**src/rtl/digital_pd_pkg.sv**
```systemverilog
// Shared types, error range and saturation helper for the digital_pd
// counter-based phase/frequency detector.
package digital_pd_pkg;

  localparam int ERR_W   = 4;
  localparam int ERR_MIN = -8;
  localparam int ERR_MAX = 7;

  typedef enum logic {
    IDLE,
    MEASURE
  } pd_state_e;

  // Callers sign-extend their CNT_W+1 bit difference to 32 bits before calling.
  function automatic logic signed [ERR_W-1:0] sat_err(input logic signed [31:0] diff);
    logic signed [ERR_W-1:0] res;
    if (diff > ERR_MAX) begin
      res = ERR_W'(ERR_MAX);
    end else if (diff < ERR_MIN) begin
      res = ERR_W'(ERR_MIN);
    end else begin
      res = diff[ERR_W-1:0];
    end
    return res;
  endfunction

endpackage

```
**src/rtl/digital_pd_edge_sync.sv**
```systemverilog
// Two-flop synchronizer plus a delay flop that turns an asynchronous
// input into a single-cycle rising-edge pulse in the clk domain.
module edge_sync (
  input  logic clk,
  input  logic reset,
  input  logic din,
  output logic rise
);

  logic sync1_q, sync2_q, sync3_q;
  logic sync1_d, sync2_d, sync3_d;

  always_comb begin
    sync1_d = din;
    sync2_d = sync1_q;
    sync3_d = sync2_q;
  end

  always_ff @(posedge clk) begin
    if (!reset) begin
      sync1_q <= 1'b0;
      sync2_q <= 1'b0;
      sync3_q <= 1'b0;
    end else begin
      sync1_q <= sync1_d;
      sync2_q <= sync2_d;
      sync3_q <= sync3_d;
    end
  end

  assign rise = sync2_q & ~sync3_q;

endmodule

```
**src/rtl/digital_pd.sv**
```systemverilog
// Counter-based digital phase/frequency detector: measures the reference period
// in clk cycles and reports a saturated error against fcw. Optional lock
// detector enabled with `define DIGITAL_PD_LOCK_DET_EN.
module digital_pd
  import digital_pd_pkg::*;
#(
  parameter int CNT_W    = 10,
  parameter int LOCK_TOL = 1,
  parameter int LOCK_CNT = 16
) (
  input  logic              clk,
  input  logic              reset,
  input  logic              en,
  input  logic              ref_in,
  input  logic [CNT_W-1:0]  fcw,
  output logic signed [3:0] err,
  output logic              err_valid,
  output logic              ref_lost,
  output logic              locked
);

  localparam logic [CNT_W-1:0] CNT_MAX = '1;

  pd_state_e               state_q, state_d;
  logic [CNT_W-1:0]        cnt_q, cnt_d;
  logic signed [ERR_W-1:0] err_q, err_d;
  logic                    err_valid_q, err_valid_d;
  logic                    ref_lost_q, ref_lost_d;
  logic                    timeout;
  logic                    rise;
  logic signed [CNT_W:0]   diff;

  edge_sync u_ref_sync (
    .clk   (clk),
    .reset (reset),
    .din   (ref_in),
    .rise  (rise)
  );

  assign diff = $signed({1'b0, fcw}) - $signed({1'b0, cnt_q});

  // A rise in the same cycle as the terminal count is a normal measurement.
  always_comb begin
    state_d     = state_q;
    cnt_d       = cnt_q;
    err_d       = err_q;
    err_valid_d = 1'b0;
    ref_lost_d  = ref_lost_q;
    timeout     = 1'b0;
    if (!en) begin
      state_d = IDLE;
      cnt_d   = '0;
    end else begin
      case (state_q)
        IDLE: begin
          cnt_d = '0;
          if (rise) begin
            state_d    = MEASURE;
            cnt_d      = CNT_W'(1);
            ref_lost_d = 1'b0;
          end
        end
        MEASURE: begin
          if (rise) begin
            err_d       = sat_err(32'(diff));
            err_valid_d = 1'b1;
            cnt_d       = CNT_W'(1);
          end else if (cnt_q == CNT_MAX) begin
            timeout     = 1'b1;
            err_d       = ERR_W'(ERR_MIN);
            err_valid_d = 1'b1;
            ref_lost_d  = 1'b1;
            state_d     = IDLE;
            cnt_d       = '0;
          end else begin
            cnt_d = cnt_q + CNT_W'(1);
          end
        end
        default: begin
          state_d = IDLE;
          cnt_d   = '0;
        end
      endcase
    end
  end

  always_ff @(posedge clk) begin
    if (!reset) begin
      state_q     <= IDLE;
      cnt_q       <= '0;
      err_q       <= '0;
      err_valid_q <= 1'b0;
      ref_lost_q  <= 1'b0;
    end else begin
      state_q     <= state_d;
      cnt_q       <= cnt_d;
      err_q       <= err_d;
      err_valid_q <= err_valid_d;
      ref_lost_q  <= ref_lost_d;
    end
  end

  assign err       = err_q;
  assign err_valid = err_valid_q;
  assign ref_lost  = ref_lost_q;

`ifdef DIGITAL_PD_LOCK_DET_EN
  localparam int RUN_W = $clog2(LOCK_CNT + 1);

  logic [RUN_W-1:0] lock_run_q, lock_run_d;
  logic             locked_q, locked_d;
  logic [ERR_W:0]   err_abs;

  // Lock is judged on the error being emitted this cycle so it lines up with err_valid.
  always_comb begin
    lock_run_d = lock_run_q;
    err_abs    = err_d[ERR_W-1] ? -{err_d[ERR_W-1], err_d} : {1'b0, err_d};
    if (!en || timeout) begin
      lock_run_d = '0;
    end else if (err_valid_d) begin
      if (int'(err_abs) <= LOCK_TOL) begin
        lock_run_d = (lock_run_q == RUN_W'(LOCK_CNT)) ? lock_run_q : lock_run_q + RUN_W'(1);
      end else begin
        lock_run_d = '0;
      end
    end
    locked_d = (lock_run_d == RUN_W'(LOCK_CNT));
  end

  always_ff @(posedge clk) begin
    if (!reset) begin
      lock_run_q <= '0;
      locked_q   <= 1'b0;
    end else begin
      lock_run_q <= lock_run_d;
      locked_q   <= locked_d;
    end
  end

  assign locked = locked_q;
`else
  logic unused_lock;
  assign unused_lock = ^{timeout, LOCK_TOL, LOCK_CNT};
  assign locked      = 1'b0;
`endif

endmodule
```
**config.mk**
```make
export PLATFORM = asap7
export DESIGN_NAME = digital_pd
export DESIGN_NICKNAME = d
export VERILOG_FILES = /design/src/rtl/digital_pd_pkg.sv /design/src/rtl/digital_pd_edge_sync.sv /design/src/rtl/digital_pd.sv
export SDC_FILE = /design/constraint.sdc
export NUM_CORES = 1
export LEC_CHECK = 0
export ABC_AREA = 0
export BUFFER_PORTS_ARGS = -buffer_cell BUFx3_ASAP7_75t_R
export CAP_MARGIN = 25
export CORE_MARGIN = 1
export CORE_UTILIZATION = 55
export CORNER = BC
export CTS_BUF_LIST = BUFx4_ASAP7_75t_R BUFx8_ASAP7_75t_R BUFx16f_ASAP7_75t_R
export DETAILED_ROUTE_END_ITERATION = 10
export PLACE_DENSITY_LB_ADDON = 0.15
export SETUP_SLACK_MARGIN = 15.0
export SLEW_MARGIN = 20
export SYNTH_ARGS = -nofsm -noshare
export SYNTH_HDL_FRONTEND = slang
export SYNTH_SLANG_ARGS = --single-unit
export TNS_END_PERCENT = 10
```
**constraint.sdc**
```tcl
# times in ps, capacitances in fF
create_clock -name clk -period 345 [get_ports clk]
set_input_delay 34.5 -clock clk [delete_from_list [all_inputs] [get_ports clk]]
set_output_delay 34.5 -clock clk [all_outputs]
set_load 5 [all_outputs]
```
# Word-level counts from Yosys, hierarchy flattened
# Cells that the tools add are included.
word_totals:
  register_bits: 20
  input_bits: 14
  out_inout_bits: 7
classes:
  n_addsub: 2
  order_cmp: 2
  eq_ne: 4
  n_mux: 18
  bitwise_logic: 3
  reduce_logical: 5
op_table:
  columns: ["operator", "count"]
  rows:
  - ["10-bit 2-to-1 mux", 2]
  - ["10-bit one-hot mux with 2 select lines", 1]
  - ["4-bit 2-to-1 mux", 4]
  - ["11-bit by 4-bit > comparator with 1-bit output, second input constant", 1]
  - ["11-bit by 4-bit < comparator with 1-bit output, second input constant", 1]
  - ["10-bit by 10-bit subtractor with 11-bit output", 1]
  - ["10-bit by 1-bit adder with 10-bit output, second input constant", 1]
  - ["10-bit equality test, second input constant", 1]
  - ["1-bit 2-to-1 mux", 9]
  - ["3-bit AND reduction", 2]
  - ["2-bit inequality test, second input constant", 2]
  - ["1-bit one-hot mux with 2 select lines", 2]
  - ["4-bit AND reduction", 1]
  - ["2-bit by 1-bit inequality test with 1-bit output, second input constant", 1]
  - ["1-bit inverter", 2]
  - ["2-bit AND reduction", 1]
  - ["2-bit nonzero test", 1]
  - ["1-bit AND", 1]

# Longest topological paths before layout
# Gate-level depths: netlist (run 1).
logic_depth:
  word_depth: 5
  ltp_mapped: 11
  depth_no_buf: 10

# Hierarchy
# From an unflattened synthesis (run 1), not the netlist that was laid out.
unflattened:
  cells_unflattened: 199
  area_unflattened_um2: 25.457
modules_own_cells:
  columns: ["mod", "instances", "cells_each", "area_each_um2"]
  rows:
  - ["digital_pd", 1, 190, 23.897]
  - ["edge_sync", 1, 9, 1.560]

# Worst setup path before layout (run 1)
# OpenSTA, ideal clock, no wires.
synth_timing:
  path_kind: "flip-flop to flip-flop"
  from: "register cnt_q[1]"
  to: "register err_q[1], in the netlist err[1]"
  arrival_time_ps: 266.3
  required_time_ps: 334.9
  slack_ps: 68.6
  path_stages_with_launch: 12
  path_buffers: 1
  path_cell_list: "DFFHQNx1 -> BUFx3 -> INVx1 -> FAx1 -> MAJx2 -> MAJx2 -> AOI211x1 -> AO221x1 -> OR5x1 -> OA31x2 -> AO221x1 -> OA211x2"
synth_via:
  elab_chain_len: 5
synth_lines:
  columns: ["item", "line", "text"]
  rows:
  - ["from (decl)", "digital_pd.sv:25", "logic [CNT_W-1:0] cnt_q, cnt_d;"]
  - ["from (signal assigned)", "digital_pd.sv:96", "cnt_q <= cnt_d;"]
  - ["10-bit by 10-bit subtractor with 11-bit output", "digital_pd.sv:40", "assign diff = $signed({1'b0, fcw}) - $signed({1'b0, cnt_q});"]
  - ["11-bit by 4-bit < comparator with 1-bit output", "digital_pd_pkg.sv:19", "end else if (diff < ERR_MIN) begin"]
  - ["4-bit 2-to-1 mux", "digital_pd_pkg.sv:19", null]
  - ["4-bit 2-to-1 mux", "digital_pd_pkg.sv:17", "if (diff > ERR_MAX) begin"]
  - ["4-bit 2-to-1 mux", "digital_pd.sv:64", "if (rise) begin"]
  - ["to (signal assigned)", "digital_pd.sv:97", "err_q <= err_d;"]
  - ["to (decl)", "digital_pd.sv:26", "logic signed [ERR_W-1:0] err_q, err_d;"]
# Several ways; a longest one is shown, not always the timed one.
# A chain may end at the register's enable or synchronous reset.

# Worst setup path in the final report (run 1)
# Ends and elaborated chain as after synthesis.

==> impl_metrics.env, run 1 <==
export IMPL_ctsResizeCount=0
export IMPL_p_leak_nw=15.5
export IMPL_cts_buffer_depth=2
export IMPL_clock_latency_ps=39
export IMPL_ff_latch_area_um2=5.83
export IMPL_holdPathEnd="u_ref_sync.sync1_q"
export IMPL_overflow=0
export IMPL_hold_viol=0
export IMPL_syn_inst=156
export IMPL_endpoint_kind="flop"
export IMPL_r2r_start="cnt_q[1]"
export IMPL_synth_simple_area_share=0.243
export IMPL_tightest_slew_ps=53.6
export IMPL_row_count=22
export IMPL_holdPathStages=2
export IMPL_synth_fa_ha_area_frac=0.0354
export IMPL_r2r_end="err[1]"
export IMPL_drtIter0Drc=12
export IMPL_setup_viol=0
export IMPL_cp_cell_sequence="INVx1 > FAx1 > MAJx2 > MAJx2 > AOI211x1 > AO221x1 > OR5x1 > OA31x2 > AO221x1 > OA211x2"
export IMPL_pwr_share_comb=0.183
export IMPL_area_delta_synth_final_pct=13.5
export IMPL_ys_types=36
export IMPL_io_buffers=19
export IMPL_num_vias=1392
export IMPL_tns_ps=0
export IMPL_clock_sinks=20
export IMPL_cap_violations=0
export IMPL_maxSlewHeadroom=0.833
export IMPL_place_congestion=0.476
export IMPL_seq_area_frac_synth=0.283
export IMPL_drt_pass1_iterations=3
export IMPL_worst_path_max_fanout=7
export IMPL_min_path_type="in2reg"
export IMPL_finalWirelength_um=304
export IMPL_grt_first_pass_wirelength_um=524
export IMPL_drive_above_1_share=0.503
export IMPL_n_antenna_cell=0
export IMPL_required_ps=384
export IMPL_hold_ws_ps=3.80
export IMPL_grt_max_degree=14
export IMPL_grt_pass1_vias=1311
export IMPL_fmax_ghz=3.47
export IMPL_cts_made_buffers=3
export IMPL_die_area_um2=66.0
export IMPL_coreArea_um2=35.9
export IMPL_cp_slowest_cell="DFFHQNx1"
export IMPL_dp_hpwl_um=248
export IMPL_drv_slew=0
export IMPL_rr_worst_depth=10
export IMPL_wire_per_inst_um=1.40
export IMPL_ant_nets=0
export IMPL_synth_comb_area_leader="simple AND/OR/NAND/NOR gates"
export IMPL_cts_tree="done"
export IMPL_cts_root_buf="BUFx4"
export IMPL_power_switching_w=0.0000442
export IMPL_boundaryPins=21
export IMPL_slowest_delay_ps=56
export IMPL_min_period_ps=288
export IMPL_start_util=0.574
export IMPL_synth_xor_area_frac=0.148
export IMPL_ir_drop_v=0.00208
export IMPL_via_per_inst=6.41
export IMPL_arrival_ps=327
export IMPL_syn_avg_cell_area_um2=0.132
export IMPL_synth_area_um2=20.6
export IMPL_synth_compound_area_share=0.226
export IMPL_min_from="ref_in"
export IMPL_min_period_over_period=0.835
export IMPL_ys_warnings_count=1
export IMPL_die_y_um=8.12
export IMPL_switching_share=0.257
export IMPL_rsz0062_at_grt="false"
export IMPL_outcome="completed"
export IMPL_critPathLaunchType="flop"
export IMPL_clk_pin_slew_ps=18
export IMPL_multi_input_area_um2=13.4
export IMPL_clkPwrFrac=0.305
export IMPL_cts_htree_levels=1
export IMPL_grt_usage=0.0598
export IMPL_cts_setup_buffers=0
export IMPL_nets=189
export IMPL_die_x_um=8.12
export IMPL_power_frac_seq=0.512
export IMPL_fill_cells=202
export IMPL_finClkSkew_ps=2.05
export IMPL_drc=0
export IMPL_rrSetupSlack_ps=57
export IMPL_syn_num_nets=171
export IMPL_cts_hold_buf=0
export IMPL_synth_seq_cells=20
export IMPL_p_int_w=0.000128
export IMPL_critical_path_class="reg2reg"
export IMPL_power_density_mw_per_mm2=7370
-- final cells by class --
class,count,area share
Clock inverter,1,0.00312
Multi-Input combinational cell,113,0.574
Timing Repair Buffer,20,0.0748
Inverter,15,0.0287
Sequential cell,20,0.249
Tap cell,44,0.0548
Clock buffer,3,0.0131
Tie cell,1,0.00187
-- critical path: cells and delay by family, from the launching register on --
kind	cells	cell delay [ps]
AO/OA/AOI/OAI	5	105
buffers and inverters	1	17
adder cells (fa/ha/maj)	3	72
flip-flops	1	56
AND/OR/NAND/NOR	1	35
-- power by group through the flow --
| stage | Combinational, W | Clock (W) | Sequential (W) |
|---|---|---|---|
| after detailed placement | 0.0000315 | 0 | 0.0000916 |
| after global placement | 0.0000312 | 0 | 0.0000916 |
| final | 0.0000316 | 0.0000526 | 0.0000882 |
| after CTS | 0.0000316 | 0.0000530 | 0.0000883 |
| after global routing | 0.0000327 | 0.0000547 | 0.0000882 |
| after floorplan | 0.0000236 | 0 | 0.0000915 |
-- cell families after synthesis --
kind of cell	after synthesis
flip-flops	20
AO/OA/AOI/OAI	36
XOR/XNOR	19
AND/OR/NAND/NOR	53
adder cells (fa/ha/maj)	5
other	1
buffers and inverters	22
-- per-layer routing --
metal / global-route usage / routed length (um) / vias to the layer above
M1: - / - / 576
M2: 0.137 / 127 / 757
M3: 0.116 / 148 / 46
M4: 0.0131 / 16 / 13
M5: 0.0256 / 11 / 0
M6: 0 / 0 / 0
M7: 0 / 0 / -
-- synthesized netlist by cell type (all sizes together) --
| cell | n | area, um^2 |
|---|---|---|
| MAJ | 4 | 0.525 |
| AOI21 | 3 | 0.350 |
| XNOR2 | 8 | 1.28 |
| DFFHQN | 20 | 5.83 |
| AND3 | 10 | 0.875 |
| AO31 | 1 | 0.233 |
| OA31 | 1 | 0.219 |
| XOR2 | 11 | 1.76 |
| AO21 | 6 | 0.525 |
| AOI211 | 1 | 0.175 |
| AO22 | 2 | 0.262 |
| OR2 | 8 | 0.700 |
| OA211 | 6 | 0.700 |
| OA21 | 3 | 0.306 |
| OR3 | 4 | 0.365 |
| OA22 | 1 | 0.146 |
| AND4 | 1 | 0.102 |
| NAND2 | 5 | 0.437 |
| AO221 | 4 | 0.583 |
| AO211 | 2 | 0.467 |
| INV | 15 | 0.671 |
| OAI21 | 2 | 0.233 |
| TIELO | 1 | 0.0437 |
| OR4 | 3 | 0.306 |
| BUF | 7 | 0.627 |
| AND2 | 15 | 1.31 |
| AND5 | 1 | 0.117 |
| NOR2 | 3 | 0.262 |
| FA | 1 | 0.204 |
| NOR3 | 1 | 0.292 |
| AO32 | 4 | 0.467 |
| OR5 | 2 | 0.233 |
-- registers in the layout, indices dropped and copies added, names as in the netlist --
name                count
u_ref_sync.sync3_q      1
err                     4
cnt_q                  10
ref_lost                1
u_ref_sync.sync1_q      1
err_valid               1
state_q                 1
u_ref_sync.sync2_q      1
-- cells in the final DEF, fill, tap and decap left out, types with 4 or more instances in the layout --
cell	netlist	final
MAJx2	4	4
BUFx3	3	20
XNOR2x2	8	8
DFFHQNx1	20	20
AO221x1	4	4
OR2x2	8	8
NAND2x1	5	5
XOR2x2	11	11
AO21x1	6	6
AO32x1	4	4
INVx1	14	14
OA211x2	6	6
AND2x2	15	15
AND3x1	10	10
-- stage by stage --
| stage | std cells | power (W) | cell area (um^2) | util | setup slack, ps |
|---|---|---|---|---|---|
| 2_1_floorplan | 156 | 0.000115 | 20.6 | - | 68.6 |
| 3_3_place_gp | 213 | 0.000123 | 23.0 | 0.641 | 57.6 |
| 3_5_place_dp | 213 | 0.000123 | 23.0 | 0.641 | 52.1 |
| 4_1_cts | 217 | 0.000173 | 23.4 | 0.651 | 58.1 |
| 5_1_grt | 217 | 0.000176 | 23.4 | 0.651 | 49.0 |
| 6_report | 217 | 0.000172 | 23.4 | 0.651 | 57.0 |
-- worst max-delay path by stage --
stage                     startpoint  endpoint  slack (ps)  cells past startpoint
after floorplan             cnt_q[1]    err[1]          69                     11
after global placement      cnt_q[1]    err[1]          58                     10
after detailed placement    cnt_q[1]    err[1]          52                     10
after CTS                   cnt_q[1]    err[1]          58                     10
after global routing        cnt_q[1]    err[0]          49                     10
final                       cnt_q[1]    err[1]          57                     10
(Power assumes the default switching activity.)
==> run 2, diff against run 1 <==
==> constraint.sdc (replaced) <==
# times in ps, capacitances in fF
create_clock -name clk -period 295 [get_ports clk]
set_input_delay 29.5 -clock clk [delete_from_list [all_inputs] [get_ports clk]]
set_output_delay 29.5 -clock clk [all_outputs]
set_load 5 [all_outputs]
==> impl_metrics.env, run 2 (same netlist as run 1, synthesis figures left out) <==
export IMPL_outcome="completed"
export IMPL_tns_ps=0
export IMPL_p_int_w=0.000150
export IMPL_cap_violations=0
export IMPL_nets=191
export IMPL_critical_path_class="reg2reg"
export IMPL_row_count=22
export IMPL_drv_slew=0
export IMPL_clock_sinks=20
export IMPL_cts_htree_levels=1
export IMPL_cp_cell_sequence="NOR2x1 > FAx1 > MAJx2 > MAJx2 > AOI211x1 > AO221x1 > OR5x1 > OA31x2 > AO221x1 > OA211x2"
export IMPL_clkPwrFrac=0.299
export IMPL_ant_nets=0
export IMPL_power_switching_w=0.0000504
export IMPL_worst_path_max_fanout=4
export IMPL_endpoint_kind="flop"
export IMPL_cts_setup_buffers=0
export IMPL_critPathLaunchType="flop"
export IMPL_min_period_over_period=0.909
export IMPL_postLayoutCoreUtil=0.656
export IMPL_wl_m3_um=157
export IMPL_layout_common_cells="BUFx3, DFFHQNx1, AND2x2"
export IMPL_min_path_type="in2reg"
export IMPL_cts_root_buf="BUFx4"
export IMPL_start_util=0.574
export IMPL_maxSlewHeadroom=0.838
export IMPL_drt_m2_wl_um=131
export IMPL_tightest_slew_ps=51.9
export IMPL_drive_above_1_share=0.509
export IMPL_wire_per_inst_um=1.47
export IMPL_grt_pass1_vias=1324
export IMPL_slowest_delay_ps=42
export IMPL_n_antenna_cell=0
export IMPL_ir_drop_v=0.00204
export IMPL_grt_max_degree=14
export IMPL_fmax_ghz=3.73
export IMPL_die_area_um2=66.0
export IMPL_dp_hpwl_um=272
export IMPL_rsz0062_at_grt="false"
export IMPL_drc=0
export IMPL_io_buffers=19
export IMPL_num_vias=1387
export IMPL_grt_usage=0.0658
export IMPL_required_ps=334
export IMPL_finalWirelength_um=321
export IMPL_drt_pass1_iterations=4
export IMPL_layout_commonest_cell="BUFx3"
export IMPL_switching_share=0.251
export IMPL_drtIter0Drc=30
export IMPL_power_frac_seq=0.515
export IMPL_fill_cells=194
export IMPL_worst_slack_ps=27.0
export IMPL_finClkSkew_ps=1.92
export IMPL_boundaryPins=21
export IMPL_via_per_inst=6.33
export IMPL_clock_latency_ps=39
export IMPL_regMostFlops="cnt_q"
export IMPL_overflow=0
export IMPL_largest_reg_flops=10
export IMPL_cp_slowest_cell="DFFHQNx1"
export IMPL_cts_made_buffers=3
export IMPL_cts_buffer_depth=2
export IMPL_power_density_mw_per_mm2=8510
export IMPL_cts_tree="done"
export IMPL_hold_viol=0
export IMPL_place_congestion=0.462
export IMPL_setup_viol=0
export IMPL_m4_length_um=17
export IMPL_clk_pin_slew_ps=18
export IMPL_pre_cts_ws_ps=21.0
export IMPL_arrival_ps=307
export IMPL_die_y_um=8.12
export IMPL_min_period_ps=268
export IMPL_coreArea_um2=35.9
export IMPL_die_x_um=8.12
export IMPL_grt_first_pass_wirelength_um=564
export IMPL_area_delta_synth_final_pct=14.3
export IMPL_p_leak_nw=15.7
export IMPL_pwr_share_comb=0.186
-- run 2: cell count changes in the layout (fill, tap and decap cells not counted) --
cell | before | now
BUFx3 | 20 | 21
BUFx2 | 0 | 1
-- run 2: area by class of cell --
class | instances | area (um^2) | share of cell area
Clock buffer | 3 | 0.306 | 0.0130
Clock inverter | 1 | 0.0729 | 0.00309
Inverter | 15 | 0.671 | 0.0285
Multi-Input combinational cell | 113 | 13.4 | 0.571
Sequential cell | 20 | 5.83 | 0.248
Tap cell | 44 | 1.28 | 0.0545
Tie cell | 1 | 0.0437 | 0.00186
Timing Repair Buffer | 22 | 1.91 | 0.0811
-- run 2: through the flow --
stage	hold WS [ps]	total power, W	area, um^2	std cells
2_1_floorplan	29.0	0.000135	20.6	156
3_3_place_gp	41.4	0.000144	23.1	214
3_5_place_dp	41.5	0.000144	23.1	214
4_1_cts	1.69	0.000202	23.6	219
5_1_grt	1.40	0.000205	23.6	219
6_report	2.01	0.000201	23.6	219
-- run 2: worst paths after layout --
| path | depth (start not counted) | slack, ps | end | startpoint |
|---|---|---|---|---|
| max | 10 | 27 | err[0] | cnt_q[0] |
| min | 2 | 2 | state_q | en |
| max reg2reg | 10 | 27 | err[0] | cnt_q[0] |
| min reg2reg | 2 | 42 | u_ref_sync.sync2_q | u_ref_sync.sync1_q |
-- run 2: what timing repair did --
item | in CTS | in global routing
endpoints found under the hold margin | 1 | 0
gates resized for setup | 0 | 0
hold buffers | 1 | 0
-- run 2: metal layers --
layer	up-vias	global-route usage	part of all wire
M6	0	0	0
M2	739	0.143	0.41
M7	-	0	0
M3	53	0.129	0.49
M5	0	0.0275	0.044
M4	15	0.0212	0.053
M1	580	-	-
-- run 2: power groups by stage --
stage	Sequential, W	Combinational, W	Clock [W]
6_report	0.000103	0.0000373	0.0000600
5_1_grt	0.000103	0.0000386	0.0000634
4_1_cts	0.000103	0.0000373	0.0000609
3_5_place_dp	0.000107	0.0000369	0
3_3_place_gp	0.000107	0.0000366	0
2_1_floorplan	0.000107	0.0000276	0
-- run 2: worst max-delay path: cells and delay by family, from the launching register on --
| family | cells | cell delay [ps] |
|---|---|---|
| flip-flops | 1 | 42 |
| AND/OR/NAND/NOR | 2 | 50 |
| adder cells (fa/ha/maj) | 3 | 69 |
| AO/OA/AOI/OAI | 5 | 106 |
==> run 3, diff against run 2 <==
--- a/config.mk
+++ b/config.mk
@@ -9,10 +9,11 @@
 export BUFFER_PORTS_ARGS = -buffer_cell BUFx3_ASAP7_75t_R
 export CAP_MARGIN = 25
 export CORE_MARGIN = 1
-export CORE_UTILIZATION = 55
+export CORE_UTILIZATION = 45
 export CORNER = BC
 export CTS_BUF_LIST = BUFx4_ASAP7_75t_R BUFx8_ASAP7_75t_R BUFx16f_ASAP7_75t_R
 export DETAILED_ROUTE_END_ITERATION = 10
+export GPL_TIMING_DRIVEN = 0
 export PLACE_DENSITY_LB_ADDON = 0.15
 export SETUP_SLACK_MARGIN = 15.0
 export SLEW_MARGIN = 20
==> impl_metrics.env, run 3 (same netlist as run 1, synthesis figures left out) <==
export IMPL_cap_violations=0
export IMPL_highest_layer="M5"
export IMPL_crit_family="adder cells"
export IMPL_boundaryPins=21
export IMPL_slowest_delay_ps=41
export IMPL_clk_pin_slew_ps=19
export IMPL_cts_htree_levels=1
export IMPL_grt_first_pass_wirelength_um=553
export IMPL_cts_made_buffers=3
export IMPL_layout_commonest_cell="BUFx3"
export IMPL_start_util=0.475
export IMPL_finalWirelength_um=334
export IMPL_cts_tree="done"
export IMPL_ir_drop_v=0.00203
export IMPL_wl_m3_um=163
export IMPL_finClkSkew_ps=2.47
export IMPL_p_leak_nw=17.7
export IMPL_fmax_ghz=3.65
export IMPL_outcome="completed"
export IMPL_maxSlewHeadroom=0.822
export IMPL_die_y_um=8.77
export IMPL_area_delta_synth_final_pct=21.1
export IMPL_clock_sinks=20
export IMPL_place_congestion=0.501
export IMPL_coreArea_um2=43.4
export IMPL_fill_cells=246
export IMPL_dp_cells=223
export IMPL_drc=0
export IMPL_drtIter0Drc=24
export IMPL_grt_usage=0.0543
export IMPL_critical_path_class="reg2reg"
export IMPL_drt_m2_wl_um=132
export IMPL_drv_slew=0
export IMPL_arrival_ps=314
export IMPL_cts_buffer_depth=2
export IMPL_crit_top_cell="MAJx2"
export IMPL_overflow=0
export IMPL_hold_ws_ps=1.80
export IMPL_hold_viol=0
export IMPL_grt_max_degree=13
export IMPL_via_per_inst=6.10
export IMPL_wire_per_inst_um=1.41
export IMPL_min_period_over_period=0.930
export IMPL_power_density_mw_per_mm2=8180
export IMPL_min_period_ps=274
export IMPL_io_buffers=19
export IMPL_largest_reg_flops=10
export IMPL_rsz0062_at_grt="true"
export IMPL_cp_cell_sequence="BUFx6f > NOR2x2 > FAx1 > MAJx2 > MAJx2 > BUFx3 > XOR2x2 > OR5x1 > OA31x2 > AO221x1 > OA211x2"
export IMPL_num_vias=1445
export IMPL_drive_above_1_share=0.550
export IMPL_fin_cells=237
export IMPL_n_antenna_cell=0
export IMPL_cts_root_buf="BUFx4"
export IMPL_endpoint_kind="flop"
export IMPL_critPathLaunchType="flop"
export IMPL_grt_pass1_vias=1372
export IMPL_drt_pass1_iterations=4
export IMPL_regMostFlops="cnt_q"
export IMPL_min_path_type="in2reg"
export IMPL_nets=205
export IMPL_tns_ps=0
export IMPL_required_ps=335
export IMPL_die_x_um=8.77
export IMPL_dp_hpwl_um=263
export IMPL_m4_length_um=23
export IMPL_clock_latency_ps=40
export IMPL_worst_path_max_fanout=4
export IMPL_row_count=24
export IMPL_layout_common_cells="BUFx3, DFFHQNx1, AND2x2"
export IMPL_ant_nets=0
export IMPL_cp_slowest_cell="DFFHQNx1"
export IMPL_setup_viol=0
export IMPL_die_area_um2=76.9
export IMPL_crit_buf_inv=2
export IMPL_tightest_slew_ps=56.8
run 3: cell types whose count changed in the layout (fill, tap and decap cells not counted), sizes merged:
cell | before | now
BUF | 25 | 39
run 3: report_power, final:
part / leakage (nW) / internal (W) / total, W / switching, W
combinational: 14.2 / 0.0000225 / 0.0000391 / 0.0000166
clock: 0.277 / 0.0000263 / 0.0000620 / 0.0000356
sequential: 3.29 / 0.000103 / 0.000103 / 0.000000573
run 3: routing by layer:
metal / global-route usage / vias to the layer above
M1: - / 608
M2: 0.116 / 774
M3: 0.109 / 47
M4: 0.0177 / 16
M5: 0.0208 / 0
M6: 0 / 0
M7: 0 / -
run 3: worst paths after layout:
check                startpoint                  to  slack [ps]  cells after the start
max reg2reg            cnt_q[0]              err[1]          21                     11
min reg2reg  u_ref_sync.sync1_q  u_ref_sync.sync2_q          42                      2
min                          en             state_q           2                      2
max                    cnt_q[0]              err[1]          21                     11
run 3: final cells by class:
class | count | area, um^2 | area share
Clock buffer | 3 | 0.306 | 0.0123
Sequential cell | 20 | 5.83 | 0.234
Clock inverter | 1 | 0.0729 | 0.00292
Inverter | 15 | 0.671 | 0.0269
Buffer | 7 | 0.627 | 0.0251
Tie cell | 1 | 0.0437 | 0.00175
Tap cell | 48 | 1.40 | 0.0560
Timing Repair Buffer | 29 | 2.52 | 0.101
Multi-Input combinational cell | 113 | 13.5 | 0.541
run 3: per-stage QoR:
step            util  setup WS (ps)  cell area (um^2)  power, W
4_1_cts        0.556           15.2              24.1  0.000204
6_report       0.576           20.8              25.0  0.000204
3_5_place_dp   0.546           8.74              23.7  0.000145
2_1_floorplan      -           18.6              20.6  0.000135
3_3_place_gp   0.546           10.9              23.7  0.000144
5_1_grt        0.576           13.0              25.0  0.000209
run 3: what timing repair did:
item                       CTS  global route
cloned                       0             0
hold endpoints to repair     1             0
pin swaps                    1             6
hold buffers                 1             0
resized for setup            0             1
setup endpoints to repair    2             2
setup buffers                0             9
